<file path="src/rtl/rr_arbiter_4.sv">
// Four-way round-robin arbiter with a per-grant hold limit.
// One idle cycle separates successive grants; forced releases pulse expired.
module rr_arbiter_4 #(
    parameter int unsigned MAX_HOLD = 8
) (
    input  logic       clk,
    input  logic       rst,
    input  logic [3:0] req,
    input  logic       ack,
    output logic [3:0] gnt,
    output logic       busy,
    output logic       expired
);

    typedef enum logic {
        S_IDLE,
        S_GRANT
    } state_t;

    localparam logic [7:0] HOLD_LAST = 8'(MAX_HOLD - 1);

    state_t     r_state;
    logic [3:0] r_gnt;
    logic [1:0] r_idx;
    logic [1:0] r_last;
    logic [7:0] r_hold;
    logic       r_expired;

    logic [1:0] w_sel;
    logic       w_at_limit;
    logic       w_req_held;
    logic       w_release;

    // Lowest offset from last+1 wins, so scan offsets downward.
    always_comb begin
        w_sel = r_last + 2'd1;
        for (int k = 3; k >= 0; k--) begin
            if (req[r_last + 2'(k + 1)]) begin
                w_sel = r_last + 2'(k + 1);
            end
        end
    end

    assign w_at_limit = (r_hold == HOLD_LAST);
    assign w_req_held = req[r_idx];
    assign w_release  = ack || !w_req_held || w_at_limit;

    always_ff @(posedge clk) begin
        if (rst) begin
            r_state   <= S_IDLE;
            r_gnt     <= 4'b0000;
            r_idx     <= 2'd0;
            r_last    <= 2'd3;
            r_hold    <= 8'd0;
            r_expired <= 1'b0;
        end else begin
            r_expired <= 1'b0;
            unique case (r_state)
                S_IDLE: begin
                    if (|req) begin
                        r_gnt   <= 4'b0001 << w_sel;
                        r_idx   <= w_sel;
                        r_hold  <= 8'd0;
                        r_state <= S_GRANT;
                    end
                end
                S_GRANT: begin
                    if (w_release) begin
                        r_gnt     <= 4'b0000;
                        r_last    <= r_idx;
                        r_state   <= S_IDLE;
                        r_expired <= w_at_limit && !ack && w_req_held;
                    end else begin
                        r_hold <= r_hold + 8'd1;
                    end
                end
                default: begin
                    r_state <= S_IDLE;
                    r_gnt   <= 4'b0000;
                end
            endcase
        end
    end

    assign gnt     = r_gnt;
    assign busy    = |r_gnt;
    assign expired = r_expired;

endmodule
</file>
<file path="config.mk">
export PLATFORM = ihp-sg13g2
export DESIGN_NAME = rr_arbiter_4
export DESIGN_NICKNAME = d
export VERILOG_FILES = /design/src/rtl/rr_arbiter_4.sv
export SDC_FILE = /design/constraint.sdc
export NUM_CORES = 1
export LEC_CHECK = 0
export BUFFER_PORTS_ARGS = -buffer_cell sg13g2_buf_2
export CORE_AREA = 20 20 83 86
export DETAILED_ROUTE_END_ITERATION = 8
export DIE_AREA = 0 0 103 106
export HOLD_SLACK_MARGIN = 0.15
export PLACE_DENSITY = 0.8
export REMOVE_ABC_BUFFERS = 1
export SETUP_SLACK_MARGIN = 0.5
export SKIP_LAST_GASP = 1
export SLEW_MARGIN = 20
export SYNTH_ARGS = -nofsm -noshare
export SYNTH_HDL_FRONTEND = slang
export SYNTH_SLANG_ARGS = --single-unit
export TNS_END_PERCENT = 10
</file>
<file path="constraint.sdc">
create_clock -name clk -period 3.7 [get_ports clk]
set_clock_uncertainty 0.2 [all_clocks]
set_input_delay 0.37 -clock clk [delete_from_list [all_inputs] [get_ports clk]]
set_output_delay 0.37 -clock clk [all_outputs]
set_load 0.05 [all_outputs]
</file>
==> impl_metrics.csv, run 1 <==
group,metric,value,unit
run_status,status,"complete, no violations",
sta,rsz0062_at_grt,"no",
yosys,synthCells,119,
yosys,mappedNetlistArea,1870,µm²
clock_network,cts.clk_slew.worst_paths,0.06,ns
sta,worst_pin_slew,0.256,ns
sta,period_share,39.7,%
worst_setup_path,worstPathCellList,"mux2_1, a22oi_1, buf_1, nor3_2, mux2_1, nor2_2",
worst_setup_path,start_kind,"register",
worst_setup_path,slowest_delay,0.23,ns
routing,maxUsedRoutingLayer,"Metal4",
sta,drv_slew,0,
worst_setup_path,critPathTopFamily,"multiplexers",
global_route,grt_max_degree,9,
hold_path,min_path_cells,2,
routing,drt_iter0_markers,78,
power_and_ir_drop,p_per_area,183,nW/µm²
yosys,synth_cell_types,23,
worst_setup_path,r2r_end,"r_hold[0]",
placement,gp_congestion,0.495,
finish,syn2layout_area_growth,19.1,%
sta,period_needed,1.47,ns
yosys,avgSynthCellArea,15.7,µm²
clock_network,cts_root_buf,"buf_2",
die,tapCellCount,0,
clock_network,cts_resized,0,
worst_setup_path,crit_top_cell,"mux2_1",
power_and_ir_drop,p_leak,102,nW
hold_path,hold_end,"r_hold[2]",
routing,vias,939,
clock_network,numCtsBuffers,5,
finish,fin_nets,167,
worst_setup_path,crit_type,"reg -> reg",
yosys,synth-seq-cells,18,
routing,dr_wl_metal3,1.33,mm
finish,n_antenna_cell,0,
worst_setup_path,crit_fanout,8,
yosys,synth_area_leaders,"dfrbpq_1 (47%), nor2_1 (6.6%), xnor2_1 (5.4%)",
die,io_pins,13,
finish,layout_common_cells,"dfrbpq_1 (18), tiehi (18), nor2_1 (17), buf_2 (17), o21ai_1 (9)",
finish,fin_util,58.8,%
routing,drc_errors,0,
sta,fin_setup_tns,0,ns
worst_setup_path,reg2regPathDepth,6,
worst_setup_path,cp.required,3.58,ns
die,start_util,49.4,%
yosys,ys_seq_area_share,47.3,%
clock_network,htreeDepth,2,
global_route,grt.total_usage,4.61,%
global_route,antenna_found_initial,0,
routing,drt-metal2-wl,1.97,mm
finish,stdcell_count,160,
die,core-area,3770,µm²
worst_setup_path,cp.arrival,1.35,ns
yosys,synth_area_leader_cell,"dfrbpq_1",
die,rows,16,
routing,drt_wl_total,3.39,mm
routing,routed_via_density,5.87,
clock_network,clock_latency,0.19,ns
hold_path,hold_path.class,"reg -> reg",
die,die_area,10900,µm²
sta,hold_violations,0,
run,cap_violations,0,
sta,setup_ws,2.23,ns
placement,port_buffers,12,
routing,ant_nets,0,
routing,drtPass1Iterations,4,
hold_path,hp-start,"r_hold[2]",
clock_network,cts_buffer_depth,2,
worst_setup_path,rr_startpoint,"r_idx[0]",
yosys,synth_top_area_share,47.3,%
placement,dp_hpwl,2.54,mm
clock_network,clock-sinks,18,
power_and_ir_drop,ir_drop,1.23,mV
placement,placedInstanceArea,2080,µm²
global_route,grt_pass1_vias,904,
worst_setup_path,crit_buf_inv,1,
finish,final_area,2220,µm²
sta,slew_headroom,89.8,%
worst_setup_path,cp-end-kind,"register",
sta,fmax,680,MHz
die,die-height,106,µm
sta,finalSetupViolations,0,
clock_network,cts_tree,"built",
routing,wl_metal4,88,µm
finish,layout-drive-gt1-share,12.5,%
global_route,overflow,0,
placement,dp.cells,148,
die,die_w,103,µm
yosys,yosys_warnings,1,
global_route,grt_pass1_wl,5.38,mm
finish,fillers,225,
placement,post-place-ws,2.08,ns
worst_setup_path,cp_slowest_cell,"dfrbpq_1",
sta,drv_fanout,0,
routing,wl_per_cell,21.2,µm
clock_network,cts_setup_buffers,0,
clock_network,hold_buffers,5,
worst_setup_path,reg2reg_slack,2.23,ns
## synthesized netlist by cell type, drive strengths merged
| master | instances |
|---|---|
| dfrbpq | 18 |
| nor2 | 18 |
| o21ai | 9 |
| a21oi | 8 |
| nand2 | 8 |
| nor3 | 7 |
| xnor2 | 7 |
| inv | 6 |
| nand2b | 6 |
| nor4 | 6 |
| mux2 | 4 |
| nand3 | 4 |
| and2 | 3 |
| nor2b | 3 |
| or2 | 3 |
| buf | 2 |
| or3 | 2 |
| or4 | 2 |
| a22oi | 1 |
| nand3b | 1 |
| tiehi | 1 |
## how the worst max path moves through the flow
stage,start,to,cells past startpoint
CTS,r_idx[0],r_hold[0],6
global route,r_idx[0],gnt[0],6
finish,r_idx[0],r_hold[0],6
detailed placement,req[3],r_hold[0],7
floorplan,req[2],r_hold[0],5
global placement,req[3],r_hold[0],7
## final cells by class
class | instances | area, µm² | share of cell area (%)
Multi-Input combinational cell | 92 | 914 | 41.2
Sequential cell | 18 | 882 | 39.7
Timing Repair Buffer | 19 | 205 | 9.23
Tie cell | 18 | 131 | 5.88
Clock buffer | 5 | 45.4 | 2.04
Inverter | 6 | 32.7 | 1.47
Clock inverter | 2 | 10.9 | 0.490
## worst min-delay path, delay by kind of cell, from the launching register on
kind | cells | cell delay (ns)
and+or+nand+nor | 1 | 0.03
DFF | 1 | 0.20
xor gates and xnor gates | 1 | 0.09
## power breakdown
part / internal, mW / switching (mW)
clock: 0.0285 / 0.0440
sequential: 0.271 / 0.00716
combinational: 0.0215 / 0.0349
## registers in the layout, indices dropped and copies added, names as in the netlist
register	count
expired	1
gnt	4
r_hold	8
r_idx	2
r_last	2
r_state	1
## through the flow
stage / hold WS, ns / power (mW)
4_1_cts: 0.150 / 0.409
3_3_place_gp: 0.112 / 0.334
5_1_grt: 0.170 / 0.424
6_report: 0.143 / 0.407
2_1_floorplan: 0.0970 / 0.319
3_5_place_dp: 0.114 / 0.337
## cells by family (layout without fill, tap and decap cells)
kind of cell           Yosys count  in the layout  share of synthesized area [%]
AO/OA/AOI/OAI                   18             18                           8.85
XOR/XNOR                         7              7                           5.45
buffers and inverters            8             32                           3.31
flip-flops                      18             18                           47.3
multiplexers                     4              4                           3.89
other                            1             18                          0.389
AND/OR/NAND/NOR                 63             63                           30.8
## metal layers
| layer | track usage (%) | vias to the layer above |
|---|---|---|
| Metal1 | - | 481 |
| Metal2 | 12.9 | 434 |
| Metal3 | 6.52 | 24 |
| Metal4 | 0 | 0 |
| Metal5 | 0 | - |
(Power assumes the default switching activity.)
==> inputs of run 2 (changes only) <==
--- a/config.mk
+++ b/config.mk
@@ -5,12 +5,13 @@
 export SDC_FILE = /design/constraint.sdc
 export NUM_CORES = 1
 export LEC_CHECK = 0
+export ABC_AREA = 1
 export BUFFER_PORTS_ARGS = -buffer_cell sg13g2_buf_2
 export CORE_AREA = 20 20 83 86
 export DETAILED_ROUTE_END_ITERATION = 8
 export DIE_AREA = 0 0 103 106
 export HOLD_SLACK_MARGIN = 0.15
-export PLACE_DENSITY = 0.8
+export PLACE_DENSITY = 0.84
 export REMOVE_ABC_BUFFERS = 1
 export SETUP_SLACK_MARGIN = 0.5
 export SKIP_LAST_GASP = 1
==> constraint.sdc (replaced) <==
create_clock -name clk -period 1.5 [get_ports clk]
set_clock_uncertainty 0.2 [all_clocks]
set_input_delay 0.15 -clock clk [delete_from_list [all_inputs] [get_ports clk]]
set_output_delay 0.15 -clock clk [all_outputs]
set_load 0.05 [all_outputs]
==> impl_metrics.csv, run 2 <==
group,metric,value,unit
power_and_ir_drop,combPwrFrac,28.3,%
worst_setup_path,slowest_delay,0.23,ns
clock_network,clock_latency,0.20,ns
sta,worst_pin_slew,0.282,ns
yosys,yosys-top-cells-count,"nand2_1 (39), nor2_1 (19), dfrbpq_1 (18)",
routing,wl_per_cell,18.1,µm
finish,layout-drive-gt1-share,21.1,%
routing,routed_via_density,5.56,
global_route,antenna_found_initial,0,
clock_network,clock-sinks,18,
yosys,synth_area_leaders,"dfrbpq_1 (43%), nand2_1 (14%), nor2_1 (6.8%)",
power_and_ir_drop,switchingPower,0.354,mW
finish,fin_util,66.3,%
yosys,synthFlopType,"dfrbpq_1",
worst_setup_path,cp.required,1.38,ns
global_route,overflow,0,
hold_path,hold_path.class,"reg -> reg",
global_route,grt_max_degree,8,
routing,drt_iter0_markers,84,
yosys,synth_area_leader_cell,"dfrbpq_1",
power_and_ir_drop,switching_share,28.3,%
sta,period_needed,1.41,ns
hold_path,hp-start,"r_hold[1]",
yosys,synthXorXnorAreaFrac,2.14,%
placement,dp_hpwl,2.74,mm
power_and_ir_drop,p_seq_share,57.4,%
routing,drc_errors,0,
clock_network,cts_tree,"built",
finish,layout_common_cells,"nand2_1 (35), inv_1 (18), buf_2 (18), tiehi (18), nor2_1 (16)",
worst_setup_path,crit_type,"reg -> reg",
sta,hold_violations,0,
yosys,synth_compound_area_share,8.02,%
clock_network,hold_buffers,3,
yosys,muxShareOfSynthArea,0,%
worst_setup_path,cp_slowest_cell,"dfrbpq_2",
global_route,grt_pass1_vias,1079,
yosys,yosysMostFrequentCell,"nand2_1",
routing,drt-metal2-wl,2.19,mm
sta,finalSetupViolations,0,
power_and_ir_drop,p_int,0.897,mW
clock_network,numCtsBuffers,5,
placement,placedInstanceArea,2250,µm²
die,start_util,53.9,%
finish,layout_commonest_cell,"nand2_1",
finish,regMostFlops,"r_hold",
yosys,synth-simple-area-share,39.3,%
run_status,status,"complete, no violations",
die,tapCellCount,0,
yosys,yosys_warnings,1,
sta,rsz0062_at_grt,"yes",
yosys,synth_cell_types,22,
worst_setup_path,cp-startpoint,"r_last[0]",
finish,fin_nets,216,
routing,vias,1162,
yosys,synth_top_area_share,43.3,%
run,cap_violations,0,
worst_setup_path,crit_fanout,7,
sta,hold_ws,0.105,ns
worst_setup_path,cp-end-kind,"register",
finish,largest_reg_flops,8,
sta,drv_fanout,0,
die,die_w,103,µm
die,io_pins,13,
global_route,grt.total_usage,5.25,%
power_and_ir_drop,power,1.25,mW
placement,port_buffers,12,
finish,final_area,2500,µm²
routing,ant_nets,0,
worst_setup_path,rr_startpoint,"r_last[0]",
yosys,avgSynthCellArea,12.9,µm²
clock_network,cts.clk_slew.worst_paths,0.06,ns
worst_setup_path,crit_buf_inv,2,
worst_setup_path,cp.arrival,1.29,ns
routing,drtPass1Iterations,4,
clock_network,cts_buffer_depth,2,
yosys,synth_comb_area_leader,"simple AND/OR/NAND/NOR gates",
finish,n_antenna_cell,0,
placement,gp_congestion,0.489,
yosys,mappedNetlistArea,2040,µm²
worst_setup_path,crit_top_cell,"nor2b_1",
global_route,grt_pass1_wl,6.20,mm
routing,drt_wl_total,3.79,mm
power_and_ir_drop,ir_drop,7.99,mV
hold_path,min_path_cells,2,
die,rows,16,
worst_setup_path,critPathTopFamily,"simple AND/OR/NAND/NOR gates",
sta,period_share,94.2,%
die,die-height,106,µm
power_and_ir_drop,clkPwrFrac,14.3,%
clock_network,htreeDepth,2,
clock_network,cts_root_buf,"buf_2",
yosys,synth-seq-cells,18,
sta,fin_setup_tns,0,ns
sta,drv_slew,0,
worst_setup_path,critical_path_depth,10,
die,core-area,3770,µm²
yosys,synthCells,158,
routing,wl_metal4,145,µm
power_and_ir_drop,p_per_area,500,nW/µm²
die,die_area,10900,µm²
finish,syn2layout_area_growth,23.0,%
worst_setup_path,reg2reg_slack,0.09,ns
worst_setup_path,worstPathCellList,"xor2_1, buf_1, nand2_1, nor2b_2, inv_1, a21oi_2, nor2_2, nor2b_1, nor2b_1, nor2b_1",
yosys,ys_seq_area_share,43.3,%
sta,slew_headroom,88.7,%
worst_setup_path,start_kind,"register",
power_and_ir_drop,p_leak,91.2,nW
worst_setup_path,reg2regPathDepth,10,
routing,dr_wl_metal3,1.46,mm
sta,fmax,708,MHz
[run 2: cell count changes in the layout (fill, tap and decap cells not counted), moves of 4 or more]
| cell | change |
|---|---|
| nand3_1 | +7 |
| nand2_1 | +27 |
| dfrbpq_1 | -5 |
| nand2_2 | +8 |
| nor2b_1 | +5 |
| nor4_1 | -4 |
| mux2_1 | -4 |
| xnor2_1 | -5 |
| nor2_2 | +4 |
| inv_1 | +10 |
| dfrbpq_2 | +5 |
| nand2b_1 | -6 |
| buf_1 | +11 |
[run 2: kinds of logic after synthesis]
| kind of cell | after synthesis |
|---|---|
| other cells | 1 |
| xor+xnor | 3 |
| buf+inv | 21 |
| flops | 18 |
| compound gates | 18 |
| simple gates | 97 |
[run 2: path summary, 6_finish.rpt]
| path | end |
|---|---|
| min | r_hold[1] |
| max | gnt[2] |
| max reg2reg | gnt[2] |
| min reg2reg | r_hold[1] |
[run 2: power groups by stage]
| stage | logic [mW] | registers, mW | clock network (mW) |
|---|---|---|---|
| after floorplan | 0.199 | 0.744 | 0 |
| after global placement | 0.281 | 0.725 | 0 |
| after detailed placement | 0.292 | 0.726 | 0 |
| after CTS | 0.334 | 0.716 | 0.184 |
| after global routing | 0.387 | 0.720 | 0.207 |
| final | 0.354 | 0.718 | 0.179 |
[run 2: tightest hold or removal path: cells and delay by family, from the launching register on]
family / cells / cell delay, ns
simple gates: 1 / 0.03
flops: 1 / 0.20
compound gates: 1 / 0.04
[run 2: timing repair]
action | 4_1_cts | 5_1_grt
endpoints found under the setup margin | 18 | 19
hold endpoints to repair | 15 | 4
setup buffers | 10 | 2
gates resized for setup | 9 | 9
pin swaps | 8 | 5
[run 2: final cells by class]
type | count | area [µm²]
clock inverter | 2 | 10.9
multi-input combinational | 118 | 1060
tie | 18 | 131
sequential | 18 | 891
timing repair buffer | 29 | 261
fill | 189 | 1270
inverter | 19 | 109
clock buffer | 5 | 45.4
[run 2: layer usage]
metal	GRT usage [%]	share of wire, %
Metal2	15.3	58
Metal3	6.91	38
Metal4	0.138	3.8
Metal5	0	0
[run 2: metrics by stage]
step           setup WS, ns  cells
6_report             0.0876    209
3_5_place_dp       -0.00134    187
5_1_grt            -0.00566    209
4_1_cts               0.128    207
2_1_floorplan         0.193    173
3_3_place_gp         0.0728    187
==> inputs of run 3 (changes only) <==
--- a/config.mk
+++ b/config.mk
@@ -7,14 +7,13 @@
 export LEC_CHECK = 0
 export ABC_AREA = 1
 export BUFFER_PORTS_ARGS = -buffer_cell sg13g2_buf_2
-export CORE_AREA = 20 20 83 86
+export CORE_MARGIN = 24
+export CORE_UTILIZATION = 40
 export DETAILED_ROUTE_END_ITERATION = 8
-export DIE_AREA = 0 0 103 106
 export HOLD_SLACK_MARGIN = 0.15
-export PLACE_DENSITY = 0.84
+export PLACE_DENSITY = 0.7
 export REMOVE_ABC_BUFFERS = 1
 export SETUP_SLACK_MARGIN = 0.5
-export SKIP_LAST_GASP = 1
 export SLEW_MARGIN = 20
 export SYNTH_ARGS = -nofsm -noshare
 export SYNTH_HDL_FRONTEND = slang
==> impl_metrics.csv, run 3 (synthesis gave the netlist of run 2 again) <==
group,metric,value,unit
run_status,status,"complete, no violations",
sta,period_needed,1.41,ns
die,die_w,119,µm
die,die_area,14200,µm²
placement,gp_congestion,0.467,
sta,rsz0062_at_grt,"yes",
clock_network,numCtsBuffers,5,
global_route,grt.total_usage,4.01,%
die,start_util,42.1,%
placement,dp_hpwl,2.75,mm
routing,wl_per_cell,17.5,µm
worst_setup_path,crit_type,"reg -> reg",
finish,regMostFlops,"r_hold",
routing,drtPass1Iterations,4,
finish,largest_reg_flops,8,
finish,layout_commonest_cell,"nand2_1",
routing,drt-metal2-wl,2.24,mm
clock_network,cts_buffer_depth,2,
worst_setup_path,crit_fanout,6,
finish,syn2layout_area_growth,29.2,%
sta,drv_slew,0,
clock_network,htreeDepth,2,
placement,post-place-ws,0.0459,ns
worst_setup_path,cp-end-kind,"register",
clock_network,cts_tree,"built",
sta,period_share,94.2,%
sta,setup_ws,0.0867,ns
worst_setup_path,start_kind,"register",
sta,finalSetupViolations,0,
power_and_ir_drop,p_per_area,507,nW/µm²
die,rows,18,
routing,ant_nets,0,
clock_network,cts.clk_slew.worst_paths,0.04,ns
global_route,antenna_found_initial,0,
sta,drv_fanout,0,
clock_network,hold_buffers,3,
routing,vias,1103,
power_and_ir_drop,p_leak,149,nW
global_route,grt_pass1_wl,6.30,mm
placement,port_buffers,12,
routing,drt_iter0_markers,67,
routing,wl_metal4,98,µm
die,core-area,4830,µm²
finish,fin_nets,222,
finish,n_antenna_cell,0,
global_route,grt_pass1_vias,1096,
routing,routed_via_density,5.13,
die,tapCellCount,0,
die,io_pins,13,
worst_setup_path,cp.required,1.37,ns
placement,dp.cells,188,
finish,stdcell_count,215,
worst_setup_path,cp.arrival,1.29,ns
finish,layout_common_cells,"nand2_1 (35), tiehi (18), inv_1 (17)",
power_and_ir_drop,ir_drop,4.34,mV
run,cap_violations,0,
routing,drc_errors,0,
die,die-height,119,µm
sta,hold_violations,0,
sta,worst_pin_slew,0.251,ns
clock_network,clock_latency,0.19,ns
hold_path,hold_path.class,"reg -> reg",
sta,fin_setup_tns,0,ns
sta,slew_headroom,90.0,%
global_route,overflow,0,
clock_network,cts_root_buf,"buf_4",
routing,drt_wl_total,3.77,mm
sta,fmax,708,MHz
routing,dr_wl_metal3,1.43,mm
finish,layout-drive-gt1-share,26.5,%
global_route,grt_max_degree,7,
clock_network,clock-sinks,18,
-- run 3: area by class of cell --
type	count	area [µm²]
Sequential cell	18	900
Timing Repair Buffer	35	327
Multi-Input combinational cell	118	1070
Clock buffer	5	72.6
Inverter	19	118
Clock inverter	2	10.9
Tie cell	18	131
Fill cell	291	2200
-- run 3: where the power goes --
| group | internal (mW) | switching, mW |
|---|---|---|
| registers | 0.700 | 0.0240 |
| logic | 0.150 | 0.222 |
| clock network | 0.126 | 0.112 |
| total | 0.977 | 0.358 |
-- run 3: worst paths after layout --
path / start / end / slack [ns] / depth (start not counted)
hold reg to reg: r_hold[1] / r_hold[1] / 0.1 / 2
hold / removal: r_hold[1] / r_hold[1] / 0.1 / 2
setup reg to reg: r_last[0] / gnt[2] / 0.09 / 10
setup / recovery: r_last[0] / gnt[2] / 0.09 / 10
-- run 3: routing by layer --
layer / vias to the layer above / GRT usage [%] / share of wire (%)
Metal1: 613 / - / -
Metal2: 470 / 11.2 / 59
Metal3: 18 / 5.44 / 38
Metal4: 2 / 0.133 / 2.6
Metal5: - / 0 / 0.11
-- run 3: critical path, stage by stage, from the launching register on --
cell	delay (ns)
dfrbpq_2	0.22
xor2_1	0.20
buf_1	0.12
buf_1	0.07
nand2_1	0.05
nand3b_1	0.06
a21oi_1	0.11
nor2_2	0.08
nor2b_1	0.11
nor2b_1	0.04
nor2b_1	0.04
-- run 3: timing repair --
item | 4_1_cts | 5_1_grt
gates resized for setup | 12 | 22
setup buffers | 12 | 5
hold endpoints to repair | 15 | 4
endpoints found under the setup margin | 19 | 19
pin swaps | 7 | 17
-- run 3: metrics by stage --
step	cell area [µm²]	utilization [%]	hold WS, ns	power [mW]
2_1_floorplan	2130	-	0.00272	0.943
3_3_place_gp	2260	46.7	0.0948	1.01
3_5_place_dp	2260	46.7	0.0957	1.02
4_1_cts	2510	51.9	0.101	1.29
5_1_grt	2630	54.4	0.114	1.41
6_report	2630	54.4	0.0985	1.33
